`src/rtl/chacha_pkg.sv`:
```
// chacha_pkg: shared constants and state encoding for the chacha keystream XOR stage.
package chacha_pkg;
  localparam int KS_BYTES_DEF = 64;
  localparam int IDX_W = $clog2(KS_BYTES_DEF);
  typedef enum logic [1:0] {
    ST_IDLE   = 2'd0,
    ST_LOAD   = 2'd1,
    ST_STREAM = 2'd2
  } state_t;
endpackage

```
`src/rtl/chacha_ks_buf.sv`:
```
// chacha_ks_buf: keystream block buffer, one synchronous write port and one combinational read port.
module chacha_ks_buf
  import chacha_pkg::*;
#(
  parameter int DEPTH = KS_BYTES_DEF,
  parameter int IW    = $clog2(DEPTH)
) (
  input  logic          clk,
  input  logic          i_we,
  input  logic [IW-1:0] i_wr_idx,
  input  logic [7:0]    i_wr_data,
  input  logic [IW-1:0] i_rd_idx,
  output logic [7:0]    o_rd_data
);
  logic [7:0] r_mem [DEPTH];
  always_ff @(posedge clk)
    if (i_we) r_mem[i_wr_idx] <= i_wr_data;
  assign o_rd_data = r_mem[i_rd_idx];
endmodule

```
`src/rtl/chacha_xor_stream.sv`:
```
// chacha_xor_stream: buffers one keystream block from the core's burst port and XORs it into a byte stream.
// Optional early block discard via the flush port when CHACHA_XOR_FLUSH_EN is defined.
module chacha_xor_stream
  import chacha_pkg::*;
#(
  parameter int KS_BYTES = KS_BYTES_DEF,
  parameter int CNT_W    = 32
) (
  input  logic             clk,
  input  logic             rst_n,
  input  logic             ks_blk_ready,
  output logic             ks_rd_blk,
  input  logic [7:0]       ks_data,
  input  logic             in_valid,
  output logic             in_ready,
  input  logic [7:0]       in_data,
  output logic             out_valid,
  input  logic             out_ready,
  output logic [7:0]       out_data,
  output logic [CNT_W-1:0] blk_done,
`ifdef CHACHA_XOR_FLUSH_EN
  input  logic             flush,
`endif
  output logic             busy
);
  localparam int IW = $clog2(KS_BYTES);
  localparam logic [IW-1:0] LAST = IW'(KS_BYTES - 1);

  state_t           r_state, w_next;
  logic [IW-1:0]    r_ld_idx, r_rd_idx;
  logic             r_out_valid;
  logic [7:0]       r_out_data;
  logic [CNT_W-1:0] r_blk_done;
  logic             w_flush, w_fire, w_end, w_count;
  logic [7:0]       w_ks;

`ifdef CHACHA_XOR_FLUSH_EN
  assign w_flush = flush && r_state == ST_STREAM;
`else
  assign w_flush = 1'b0;
`endif
  assign w_fire  = in_valid && in_ready;
  assign w_end   = w_fire && r_rd_idx == LAST;
  // A flushed block counts as consumed only if at least one byte of it was used
  assign w_count = w_end || (w_flush && r_rd_idx != '0);

  chacha_ks_buf #(.DEPTH(KS_BYTES), .IW(IW)) u_buf (
    .clk      (clk),
    .i_we     (r_state == ST_LOAD),
    .i_wr_idx (r_ld_idx),
    .i_wr_data(ks_data),
    .i_rd_idx (r_rd_idx),
    .o_rd_data(w_ks)
  );

  always_ff @(posedge clk)
    if (!rst_n) r_state <= ST_IDLE;
    else r_state <= w_next;

  always_comb begin
    w_next = r_state == ST_IDLE   ? (ks_blk_ready ? ST_LOAD : ST_IDLE) :
             r_state == ST_LOAD   ? (r_ld_idx == LAST ? ST_STREAM : ST_LOAD) :
             r_state == ST_STREAM ? ((w_end || w_flush) ? ST_IDLE : ST_STREAM) :
                                    ST_IDLE;
  end

  always_comb begin
    ks_rd_blk = r_state == ST_LOAD && r_ld_idx == '0;
    in_ready  = r_state == ST_STREAM && !w_flush && (!r_out_valid || out_ready);
    busy      = r_state != ST_IDLE;
  end

  // Load index wraps to zero on the last byte since KS_BYTES is a power of two
  always_ff @(posedge clk)
    if (!rst_n) begin
      r_ld_idx    <= '0;
      r_rd_idx    <= '0;
      r_out_valid <= 1'b0;
      r_out_data  <= 8'h00;
      r_blk_done  <= '0;
    end else begin
      if (r_state == ST_LOAD) r_ld_idx <= r_ld_idx + 1'b1;
      if (w_flush) r_rd_idx <= '0;
      else if (w_fire) r_rd_idx <= r_rd_idx + 1'b1;
      if (w_count) r_blk_done <= r_blk_done + 1'b1;
      if (w_fire) begin
        r_out_data  <= in_data ^ w_ks;
        r_out_valid <= 1'b1;
      end else if (out_ready) r_out_valid <= 1'b0;
    end

  assign out_valid = r_out_valid;
  assign out_data  = r_out_data;
  assign blk_done  = r_blk_done;
endmodule

```
`config.mk`:
```
export PLATFORM = ihp-sg13g2
export DESIGN_NAME = chacha_xor_stream
export DESIGN_NICKNAME = d
export VERILOG_FILES = /design/src/rtl/chacha_pkg.sv /design/src/rtl/chacha_ks_buf.sv /design/src/rtl/chacha_xor_stream.sv
export SDC_FILE = /design/constraint.sdc
export NUM_CORES = 1
export LEC_CHECK = 0
export BUFFER_PORTS_ARGS = -buffer_cell sg13g2_buf_2
export CAP_MARGIN = 20
export CORE_MARGIN = 20
export CORE_UTILIZATION = 40
export DETAILED_ROUTE_END_ITERATION = 8
export HOLD_SLACK_MARGIN = 0.03
export PLACE_DENSITY = 0.7
export SLEW_MARGIN = 40
export SYNTH_ARGS = -nofsm -noshare
export SYNTH_HDL_FRONTEND = slang
export SYNTH_HIERARCHICAL = 1
export SYNTH_SLANG_ARGS = --single-unit
```
`constraint.sdc`:
```
create_clock -name clk -period 1.5 [get_ports clk]
set_input_delay 0.3 -clock clk [delete_from_list [all_inputs] [get_ports clk]]
set_output_delay 0.3 -clock clk [all_outputs]
set_load 0.02 [all_outputs]
```
==> reports/metrics.csv, run 1 <==
metric;value;unit
outcome;complete, but fails checks;
violations;max-fanout violations, negative setup slack;
post-place-ws;-0.349;ns
ir_drop;12.9;mV
final_nets;2821;
pwr-share-clk;0.384;
ys_seq_area_frac;0.556;
sequentialPowerShare;0.582;
route.antenna.remaining_nets;0;
yosys_register_bits;567;
root_buffer;buf_16;
hold_slack;0.121;ns
cts_tree;done;
layout-drive-gt1-share;0.151;
wl;97400;um
powerDensity;596;nW/um^2
floorplan.initialDensity;0.407;
grt_pass1_vias;18286;
antenna_found_initial;0;
die_y;393;um
die-area;155000;um^2
critical_path_class;reg -> reg;
maxCapViolCount;0;
overflow;0;
io_pins;65;
wire_per_inst;34.7;um
syn_area;49900;um^2
final_cells;2808;
crit_chain;buf_16 > buf_16 > buf_8 > mux4_1 > mux4_1 > nor2_2 > nor3_2 > a21o_1 > xnor2_1 > nor2_1 > a21oi_1 > nor2_1;
cp_slowest_cell;mux4_1;
grt_pass1_wl;144000;um
grt_util_all_layers;0.0810;
whs_path_depth;2;
yosysWarnings;4;
areaGrowthSynthToFinish;22.4;%
maxSlewHeadroom;0.870;
p_sw_frac;0.149;
portBuffers;64;
place.gp.congestion;0.477;
holdCritPathClass;in -> reg;
worst-path-max-fanout;8;
crit_path_end_kind;flop;
ys_types;37;
clock_path_buffers;3;
avgViaCountPerCell;5.98;
drt_iter0_markers;775;
clk_latency;0.34;ns
fillers;6402;
cp.required;1.71;ns
fp.dieW;393;um
internal_power;31.0;mW
core.rowCount;92;
setup-violations-final;8;
netSwitchingPower;5.44;mW
htree_levels;4;
n_antenna_cell;0;
cts_buffers;88;
period_needed;1.71;ns
multiInputGateArea;19200;um^2
worst-path-buf-inv;3;
remaining_drc_errors;0;
fin_skew;0.0132;ns
tns;-1.43;ns
synth_area_per_cell;26.3;um^2
worst_r2r_path_depth;12;
clk_pin_slew;0.03;ns
dp_cells;2688;
fmax;0.584;GHz
drv_fanout;1;
rsz0062_at_grt;true;
hold_buffers;0;
worst_pin_slew;0.327;ns
grt_max_degree;17;
leakagePower;4320;nW
n_tap_cell;0;
start_kind;flop;
report.final.slew_viol_count;0;
fin_crit_sh;1.14;
p_total;36.4;mW
critPathArrivalTime;1.92;ns
crit_cells;12;
max_stage_delay;0.26;ns
synth_cells;1900;
dp.final_hpwl;72900;um
synth_ff_type;dfrbpq_1;
hold_violations;0;
crit_family;multiplexers;
register_area;27800;um^2
worst_slack;-0.213;ns
core;123000;um^2
combPwrFrac;0.034;
vias;16797;
drtPass1Iterations;5;
cts_sinks;567;
==> cells in the mapped netlist (24+ instances only) <==
library cell | number | area (um^2)
o21ai_1 | 37 | 336
buf_4 | 75 | 1090
mux2_1 | 538 | 9760
nor2_1 | 133 | 965
buf_8 | 29 | 684
buf_1 | 67 | 486
mux4_1 | 134 | 5110
nand3_1 | 36 | 327
dfrbpq_1 | 567 | 27800
nand2_1 | 27 | 196
a21oi_1 | 24 | 218
==> state kept, by name, indices dropped and copies added (netlist names) <==
name,flops
u_buf/r_mem,512
blk_done,32
out_data,8
r_ld_idx,6
r_rd_idx,6
r_state,2
out_valid,1
==> worst reg2reg max path, stage by stage (launching register included) <==
cell and delay [ns]:
dfrbpq_2 0.21, buf_16 0.10, buf_16 0.09, buf_8 0.09, mux4_1 0.23, mux4_1 0.26, nor2_2 0.08, nor3_2 0.17
a21o_1 0.13, xnor2_1 0.09, nor2_1 0.04, a21oi_1 0.06, nor2_1 0.04
==> power groups by stage <==
stage	registers, mW	logic [mW]	clock network, mW
floorplan	21.3	0.879	0
global placement	21.3	1.16	0
detailed placement	21.3	1.18	0
CTS	21.2	1.21	14.1
global route	21.2	1.36	14.6
finish	21.2	1.24	14.0
==> cells by family (layout without fill, tap and decap cells) <==
logic type	after synthesis	after routing	synth area share
buf+inv	218	561	0.0609
other cells	2	567	0.000291
xor+xnor	39	39	0.0113
flops	567	567	0.556
mux	672	672	0.298
compound gates	68	68	0.0128
simple gates	334	334	0.0604
==> routing by layer <==
metal | track usage | routed length (um)
Metal5 | 0 | 47
Metal3 | 0.136 | 44500
Metal4 | 0.0000271 | 1340
Metal2 | 0.194 | 51600
==> final timing paths <==
check / start / endpoint / slack, ns
worst min register to register: out_data[3]$_SDFFE_PN0P_ / out_data[3]$_SDFFE_PN0P_ / 0.30
worst min-delay path: rst_n / blk_done[10]$_SDFFE_PN0P_ / 0.12
worst max-delay path: r_rd_idx[2]$_SDFFE_PN0P_ / out_data[1]$_SDFFE_PN0P_ / -0.21
worst max register to register: r_rd_idx[2]$_SDFFE_PN0P_ / out_data[1]$_SDFFE_PN0P_ / -0.21
==> cell type report <==
| type | count | area share |
|---|---|---|
| Clock buffer | 97 | 0.0720 |
| Clock inverter | 1 | 0.0000891 |
| Inverter | 13 | 0.00122 |
| Multi-Input combinational cell | 1113 | 0.315 |
| Sequential cell | 567 | 0.455 |
| Tie cell | 567 | 0.0674 |
| Timing Repair Buffer | 450 | 0.0898 |
==> metrics by stage <==
step,area (um^2),utilization
6_report,61100,0.498
5_1_grt,61100,0.498
2_1_floorplan,54000,-
3_3_place_gp,55900,0.456
4_1_cts,60700,0.495
3_5_place_dp,55900,0.456
==> timing repair <==
action | CTS | global route
gates resized for setup | 54 | 40
pin swaps | 24 | 32
endpoints found under the setup margin | 59 | 200
setup buffers | 13 | 13
==> placed cells by master (no fill, tap or decap), drive strengths merged <==
| cell | n |
|---|---|
| o21ai | 37 |
| nor4 | 13 |
| nor2b | 13 |
| tiehi | 567 |
| or2 | 14 |
| dfrbpq | 567 |
| mux2 | 538 |
| nor3 | 17 |
| a21o | 4 |
| inv | 14 |
| a22oi | 3 |
| or3 | 13 |
| a21oi | 24 |
| and3 | 1 |
| nand2 | 27 |
| nor2 | 141 |
| or4 | 1 |
| nand2b | 21 |
| buf | 547 |
| mux4 | 134 |
| and2 | 8 |
| xor2 | 23 |
| xnor2 | 16 |
| nand3b | 2 |
| nand4 | 23 |
| and4 | 4 |
| nand3 | 36 |
Power figures use the tool's default switching activity.
==> run 2, diff against run 1 <==
--- a/config.mk
+++ b/config.mk
@@ -11,7 +11,7 @@
 export CORE_UTILIZATION = 40
 export DETAILED_ROUTE_END_ITERATION = 8
 export HOLD_SLACK_MARGIN = 0.03
-export PLACE_DENSITY = 0.7
+export PLACE_DENSITY = 0.68
 export SLEW_MARGIN = 40
 export SYNTH_ARGS = -nofsm -noshare
 export SYNTH_HDL_FRONTEND = slang
==> constraint.sdc (replaced) <==
create_clock -name clk -period 1.86 [get_ports clk]
set_input_delay 0.372 -clock clk [delete_from_list [all_inputs] [get_ports clk]]
set_output_delay 0.372 -clock clk [all_outputs]
set_load 0.02 [all_outputs]
==> reports/metrics.csv, run 2 (same netlist as run 1, synthesis figures left out) <==
metric;value;unit;change
setup-violations-final;0;;-8
placed_cell_area;54100;um^2;-3.1%
maxCapViolCount;0;;unchanged
hold_slack;0.193;ns;+0.0714 ns
clk_latency;0.35;ns;about the same
areaGrowthSynthToFinish;17.9;%;
crit_path_end_kind;flop;;
cts_tree;done;;
remaining_drc_errors;0;;unchanged
grt_max_degree;17;;unchanged
fillers;6565;;+2.5%
period_needed;1.85;ns;+0.134 ns
die_y;393;um;unchanged
final_common_cell;tiehi;;
worst_r2r_path_depth;12;;unchanged
hold_violations;0;;unchanged
crit_chain;buf_16 > buf_16 > buf_16 > mux4_1 > mux4_1 > mux2_1 > nand2_1 > nand3_1 > xnor2_1 > nor2_1 > a21oi_2 > nor2_1;;
cts_sinks;567;;unchanged
cts_buffers;88;;unchanged
fp.dieW;393;um;unchanged
cpMostUsedCell;buf_16;;
post-route-cell-area;58900;um^2;-3.6%
die-area;155000;um^2;unchanged
holdPathEnd;blk_done[10]$_SDFFE_PN0P_;;
drv_fanout;1;;unchanged
portBuffers;64;;unchanged
start_kind;flop;;
clock_path_buffers;3;;unchanged
setup.worst_path.start;r_rd_idx[2]$_SDFFE_PN0P_;;
ir_drop;10.3;mV;-20%
holdCritPathClass;in -> reg;;
critPathArrivalTime;2.05;ns;+0.13 ns
maxSlewHeadroom;0.841;;-0.0285
final_nets;2724;;-3.4%
cp.required;2.06;ns;+0.35 ns
grt_util_all_layers;0.0798;;-0.00115
post-place-ws;-0.0312;ns;+0.318 ns
crit_family;multiplexers;;
drt_iter0_markers;725;;-6.5%
io_pins;65;;unchanged
vias;16462;;-2.0%
worst-path-buf-inv;3;;unchanged
core;123000;um^2;unchanged
cp_slowest_cell;mux4_1;;
antenna_found_initial;0;;unchanged
dp.final_hpwl;70900;um;-2.7%
report.final.slew_viol_count;0;;unchanged
r2r-start;r_rd_idx[2]$_SDFFE_PN0P_;;
layout-drive-gt1-share;0.110;;-0.0411
powerDensity;499;nW/um^2;-16%
whs_path_depth;2;;unchanged
floorplan.initialDensity;0.407;;unchanged
largest-register;u_buf/r_mem;;
worstHoldStart;rst_n;;
n_tap_cell;0;;unchanged
htree_levels;4;;unchanged
fmax;0.542;GHz;-7.2%
fin_crit_sh;0.993;;-0.149
violations;max-fanout violations;;
worst_slack;0.0135;ns;+0.226 ns
n_antenna_cell;0;;unchanged
grt_pass1_wl;141000;um;-1.7%
worst-path-max-fanout;7;;-1
p_total;29.4;mW;-19%
leakagePower;4400;nW;+1.8%
rsz0062_at_grt;true;;
root_buffer;buf_16;;
wire_per_inst;35.2;um;+1.5%
fin_skew;0.0290;ns;+0.0159 ns
largest_reg_flops;512;;unchanged
route.antenna.remaining_nets;0;;unchanged
clk_pin_slew;0.03;ns;about the same
r2r_slack;0.01;ns;+0.23 ns
drtPass1Iterations;5;;unchanged
core.rowCount;92;;unchanged
worst_pin_slew;0.398;ns;+0.0714 ns
avgViaCountPerCell;6.07;;+1.5%
max_stage_delay;0.28;ns;+0.02 ns
critical_path_class;reg -> reg;;
outcome;complete, but fails checks;;
place.gp.congestion;0.482;;+1.0%
mostFrequentLayoutCells;567 x tiehi, 563 x dfrbpq_1, 538 x mux2_1;;
overflow;0;;unchanged
wl;95500;um;-2.0%
grt_pass1_vias;17992;;-1.6%
r2r_end;out_data[7]$_SDFFE_PN0P_;;
run 2: cell types whose count changed in the layout (fill, tap and decap cells not counted), sizes merged:
cell  previous run  this run
buf            547       450
run 2: worst max path at each step:
stage,endpoint,depth (start not counted)
finish,out_data[7]$_SDFFE_PN0P_,12
floorplan,out_data[5]$_SDFFE_PN0P_,12
global placement,out_data[1]$_SDFFE_PN0P_,12
detailed placement,out_data[2]$_SDFFE_PN0P_,12
CTS,out_data[1]$_SDFFE_PN0P_,12
global route,out_data[0]$_SDFFE_PN0P_,11
run 2: worst register-to-register path, delay by kind of cell (launching register included):
kind	cells	stage delay, ns
AO/OA/AOI/OAI	1	0.05
XOR/XNOR	1	0.15
buffers and inverters	3	0.27
flip-flops	1	0.22
multiplexers	3	0.65
AND/OR/NAND/NOR	4	0.39
run 2: layout make-up:
cell class	count	area (um^2)	share of cell area
sequential	567	27800	0.472
multi-input combinational	1113	19100	0.325
clock buffer	97	4400	0.0747
tie	567	4120	0.0699
timing repair buffer	353	3340	0.0568
inverter	13	74.4	0.00126
clock inverter	1	5.44	0.0000925
run 2: per-stage QoR:
stage | TNS [ns] | std cells | util
6_report | 0 | 2711 | 0.480
3_3_place_gp | -0.100 | 2607 | 0.441
3_5_place_dp | -0.0441 | 2607 | 0.441
5_1_grt | -0.115 | 2711 | 0.480
2_1_floorplan | 0 | 2465 | -
4_1_cts | 0 | 2705 | 0.477
run 2: timing repair:
action | in CTS | in global routing
setup buffers | 0 | 6
endpoints found under the setup margin | 3 | 38
hold buffers | 0 | 0
pin swaps | 0 | 7
resized for setup | 3 | 32
run 2: layer usage:
metal | GRT usage | routed length [um]
Metal4 | 0.00260 | 2250
Metal2 | 0.187 | 49200
Metal5 | 0.000219 | 120
Metal3 | 0.135 | 43900
run 2: power breakdown:
group          switching (mW)  total, mW  internal, mW
Clock                    3.71       11.3          7.57
Sequential              0.161       17.1          16.9
Combinational           0.512      0.964         0.452
Total                    4.38       29.4          25.0
==> run 3, diff against run 2 <==
==> constraint.sdc (replaced) <==
create_clock -name clk -period 1.86 [get_ports clk]
set_input_delay 0.093 -clock clk [delete_from_list [all_inputs] [get_ports clk]]
set_output_delay 0.093 -clock clk [all_outputs]
set_load 0.02 [all_outputs]
==> reports/metrics.csv, run 3 (same netlist as run 1, synthesis figures left out) <==
metric;value;unit;change
hold_slack;0.0697;ns;-0.123 ns
grt_util_all_layers;0.0812;;+0.00132
final_nets;2722;;-0.073%
grt_pass1_vias;17936;;-0.31%
powerDensity;499;nW/um^2;+0.17%
leakagePower;4390;nW;-0.29%
n_antenna_cell;0;;unchanged
crit_chain;buf_8 > buf_1 > mux4_1 > mux2_1 > nor2b_1 > nor4_1 > or4_1 > xnor2_1 > nor2_1 > a21oi_1 > nor2_1;;
htree_levels;4;;unchanged
place.gp.congestion;0.491;;+2.0%
layout-drive-gt1-share;0.111;;+0.000819
core;123000;um^2;unchanged
holdCritPathClass;in -> reg;;
cp_slowest_cell;mux4_1;;
drv_fanout;1;;unchanged
grt_pass1_wl;143000;um;+1.4%
maxCapViolCount;0;;unchanged
ir_drop;8.88;mV;-14%
antenna_found_initial;0;;unchanged
floorplan.initialDensity;0.407;;unchanged
maxSlewHeadroom;0.815;;-0.0260
remaining_drc_errors;0;;unchanged
worst-path-buf-inv;2;;-1
post-place-ws;-0.0551;ns;-0.0239 ns
areaGrowthSynthToFinish;17.8;%;about the same
clock_path_buffers;3;;unchanged
vias;16447;;-0.091%
setup-violations-final;0;;unchanged
cts_tree;done;;
tns;0;ns;unchanged
route.antenna.remaining_nets;0;;unchanged
die-area;155000;um^2;unchanged
critical_path_class;reg -> reg;;
fin_skew;0.0121;ns;-0.0169 ns
mostFrequentLayoutCells;567 x tiehi, 564 x dfrbpq_1, 537 x mux2_1;;
start_kind;flop;;
portBuffers;64;;unchanged
final_common_cell;tiehi;;
die_y;393;um;unchanged
drt_iter0_markers;750;;+3.4%
critPathArrivalTime;1.96;ns;-0.09 ns
fillers;6622;;+0.87%
dp.final_hpwl;72200;um;+1.8%
fin_util;0.479;;about the same
report.final.slew_viol_count;0;;unchanged
worst-path-max-fanout;8;;+1
cts_buffers;88;;unchanged
outcome;complete, but fails checks;;
max_stage_delay;0.29;ns;about the same
violations;max-fanout violations;;
largest-register;u_buf/r_mem;;
cp.required;2.06;ns;about the same
clk_latency;0.34;ns;about the same
worst_slack;0.0967;ns;+0.0832 ns
worst_pin_slew;0.464;ns;+0.0653 ns
core.rowCount;92;;unchanged
avgViaCountPerCell;6.07;;about the same
fin_crit_sh;0.948;;-0.0447
hold_violations;0;;unchanged
clk_pin_slew;0.03;ns;about the same
n_tap_cell;0;;unchanged
cpMostUsedCell;nor2_1;;
root_buffer;buf_16;;
overflow;0;;unchanged
wire_per_inst;35.8;um;+1.8%
fp.dieW;393;um;unchanged
fmax;0.567;GHz;+4.7%
crit_path_end_kind;flop;;
io_pins;65;;unchanged
wl;97100;um;+1.7%
largest_reg_flops;512;;unchanged
crit_family;simple AND/OR/NAND/NOR gates;;
grt_max_degree;17;;unchanged
rsz0062_at_grt;true;;
drtPass1Iterations;4;;-1
period_needed;1.76;ns;-0.0832 ns
cts_sinks;567;;unchanged
-- run 3: layer usage --
metal,GRT usage,vias up,wire [um]
Metal3,0.133,223,43800
Metal5,0.000790,-,299
Metal2,0.196,7737,51500
Metal1,-,8479,-
Metal4,0.000623,8,1520
-- run 3: worst register-to-register path, stage by stage (launching register included) --
cell	delay, ns
dfrbpq_2	0.27
buf_8	0.15
buf_1	0.12
mux4_1	0.29
mux2_1	0.17
nor2b_1	0.07
nor4_1	0.06
or4_1	0.22
xnor2_1	0.10
nor2_1	0.06
a21oi_1	0.05
nor2_1	0.07
-- run 3: path summary, 6_finish.rpt --
kind / startpoint / end / slack [ns] / depth (start not counted)
setup reg to reg: r_rd_idx[0]$_SDFFE_PN0P_ / out_data[6]$_SDFFE_PN0P_ / 0.1 / 11
hold / removal: in_data[0] / out_data[0]$_SDFFE_PN0P_ / 0.07 / 5
setup / recovery: r_rd_idx[0]$_SDFFE_PN0P_ / out_data[6]$_SDFFE_PN0P_ / 0.1 / 11
hold reg to reg: u_buf/r_mem[61][4]$_DFFE_PP_ / u_buf/r_mem[61][4]$_DFFE_PP_ / 0.31 / 1
-- run 3: repair_timing --
action	CTS	global route
pin swaps	2	5
hold buffers	11	0
setup buffers	3	2
resized for setup	1	25
endpoints found under the hold margin	20	0
endpoints found under the setup margin	5	14
-- run 3: final cells by class --
class	instances	area, um^2	share of cell area
timing repair buffer	351	3330	0.0565
sequential	567	27800	0.472
multi-input combinational	1113	19100	0.325
inverter	13	74.4	0.00126
tie	567	4120	0.0700
clock inverter	1	5.44	0.0000925
clock buffer	97	4400	0.0748
-- run 3: metrics by stage --
stage / total power [mW] / std cells / cell area [um^2]
floorplan: 17.9 / 2465 / 54000
global placement: 18.1 / 2595 / 54100
detailed placement: 18.1 / 2595 / 54100
CTS: 29.4 / 2707 / 58700
global route: 30.0 / 2709 / 58800
finish: 29.4 / 2709 / 58800
-- run 3: power breakdown --
group | internal [mW] | switching (mW)
Combinational | 0.460 | 0.526
Clock | 7.57 | 3.74
Sequential | 16.9 | 0.136
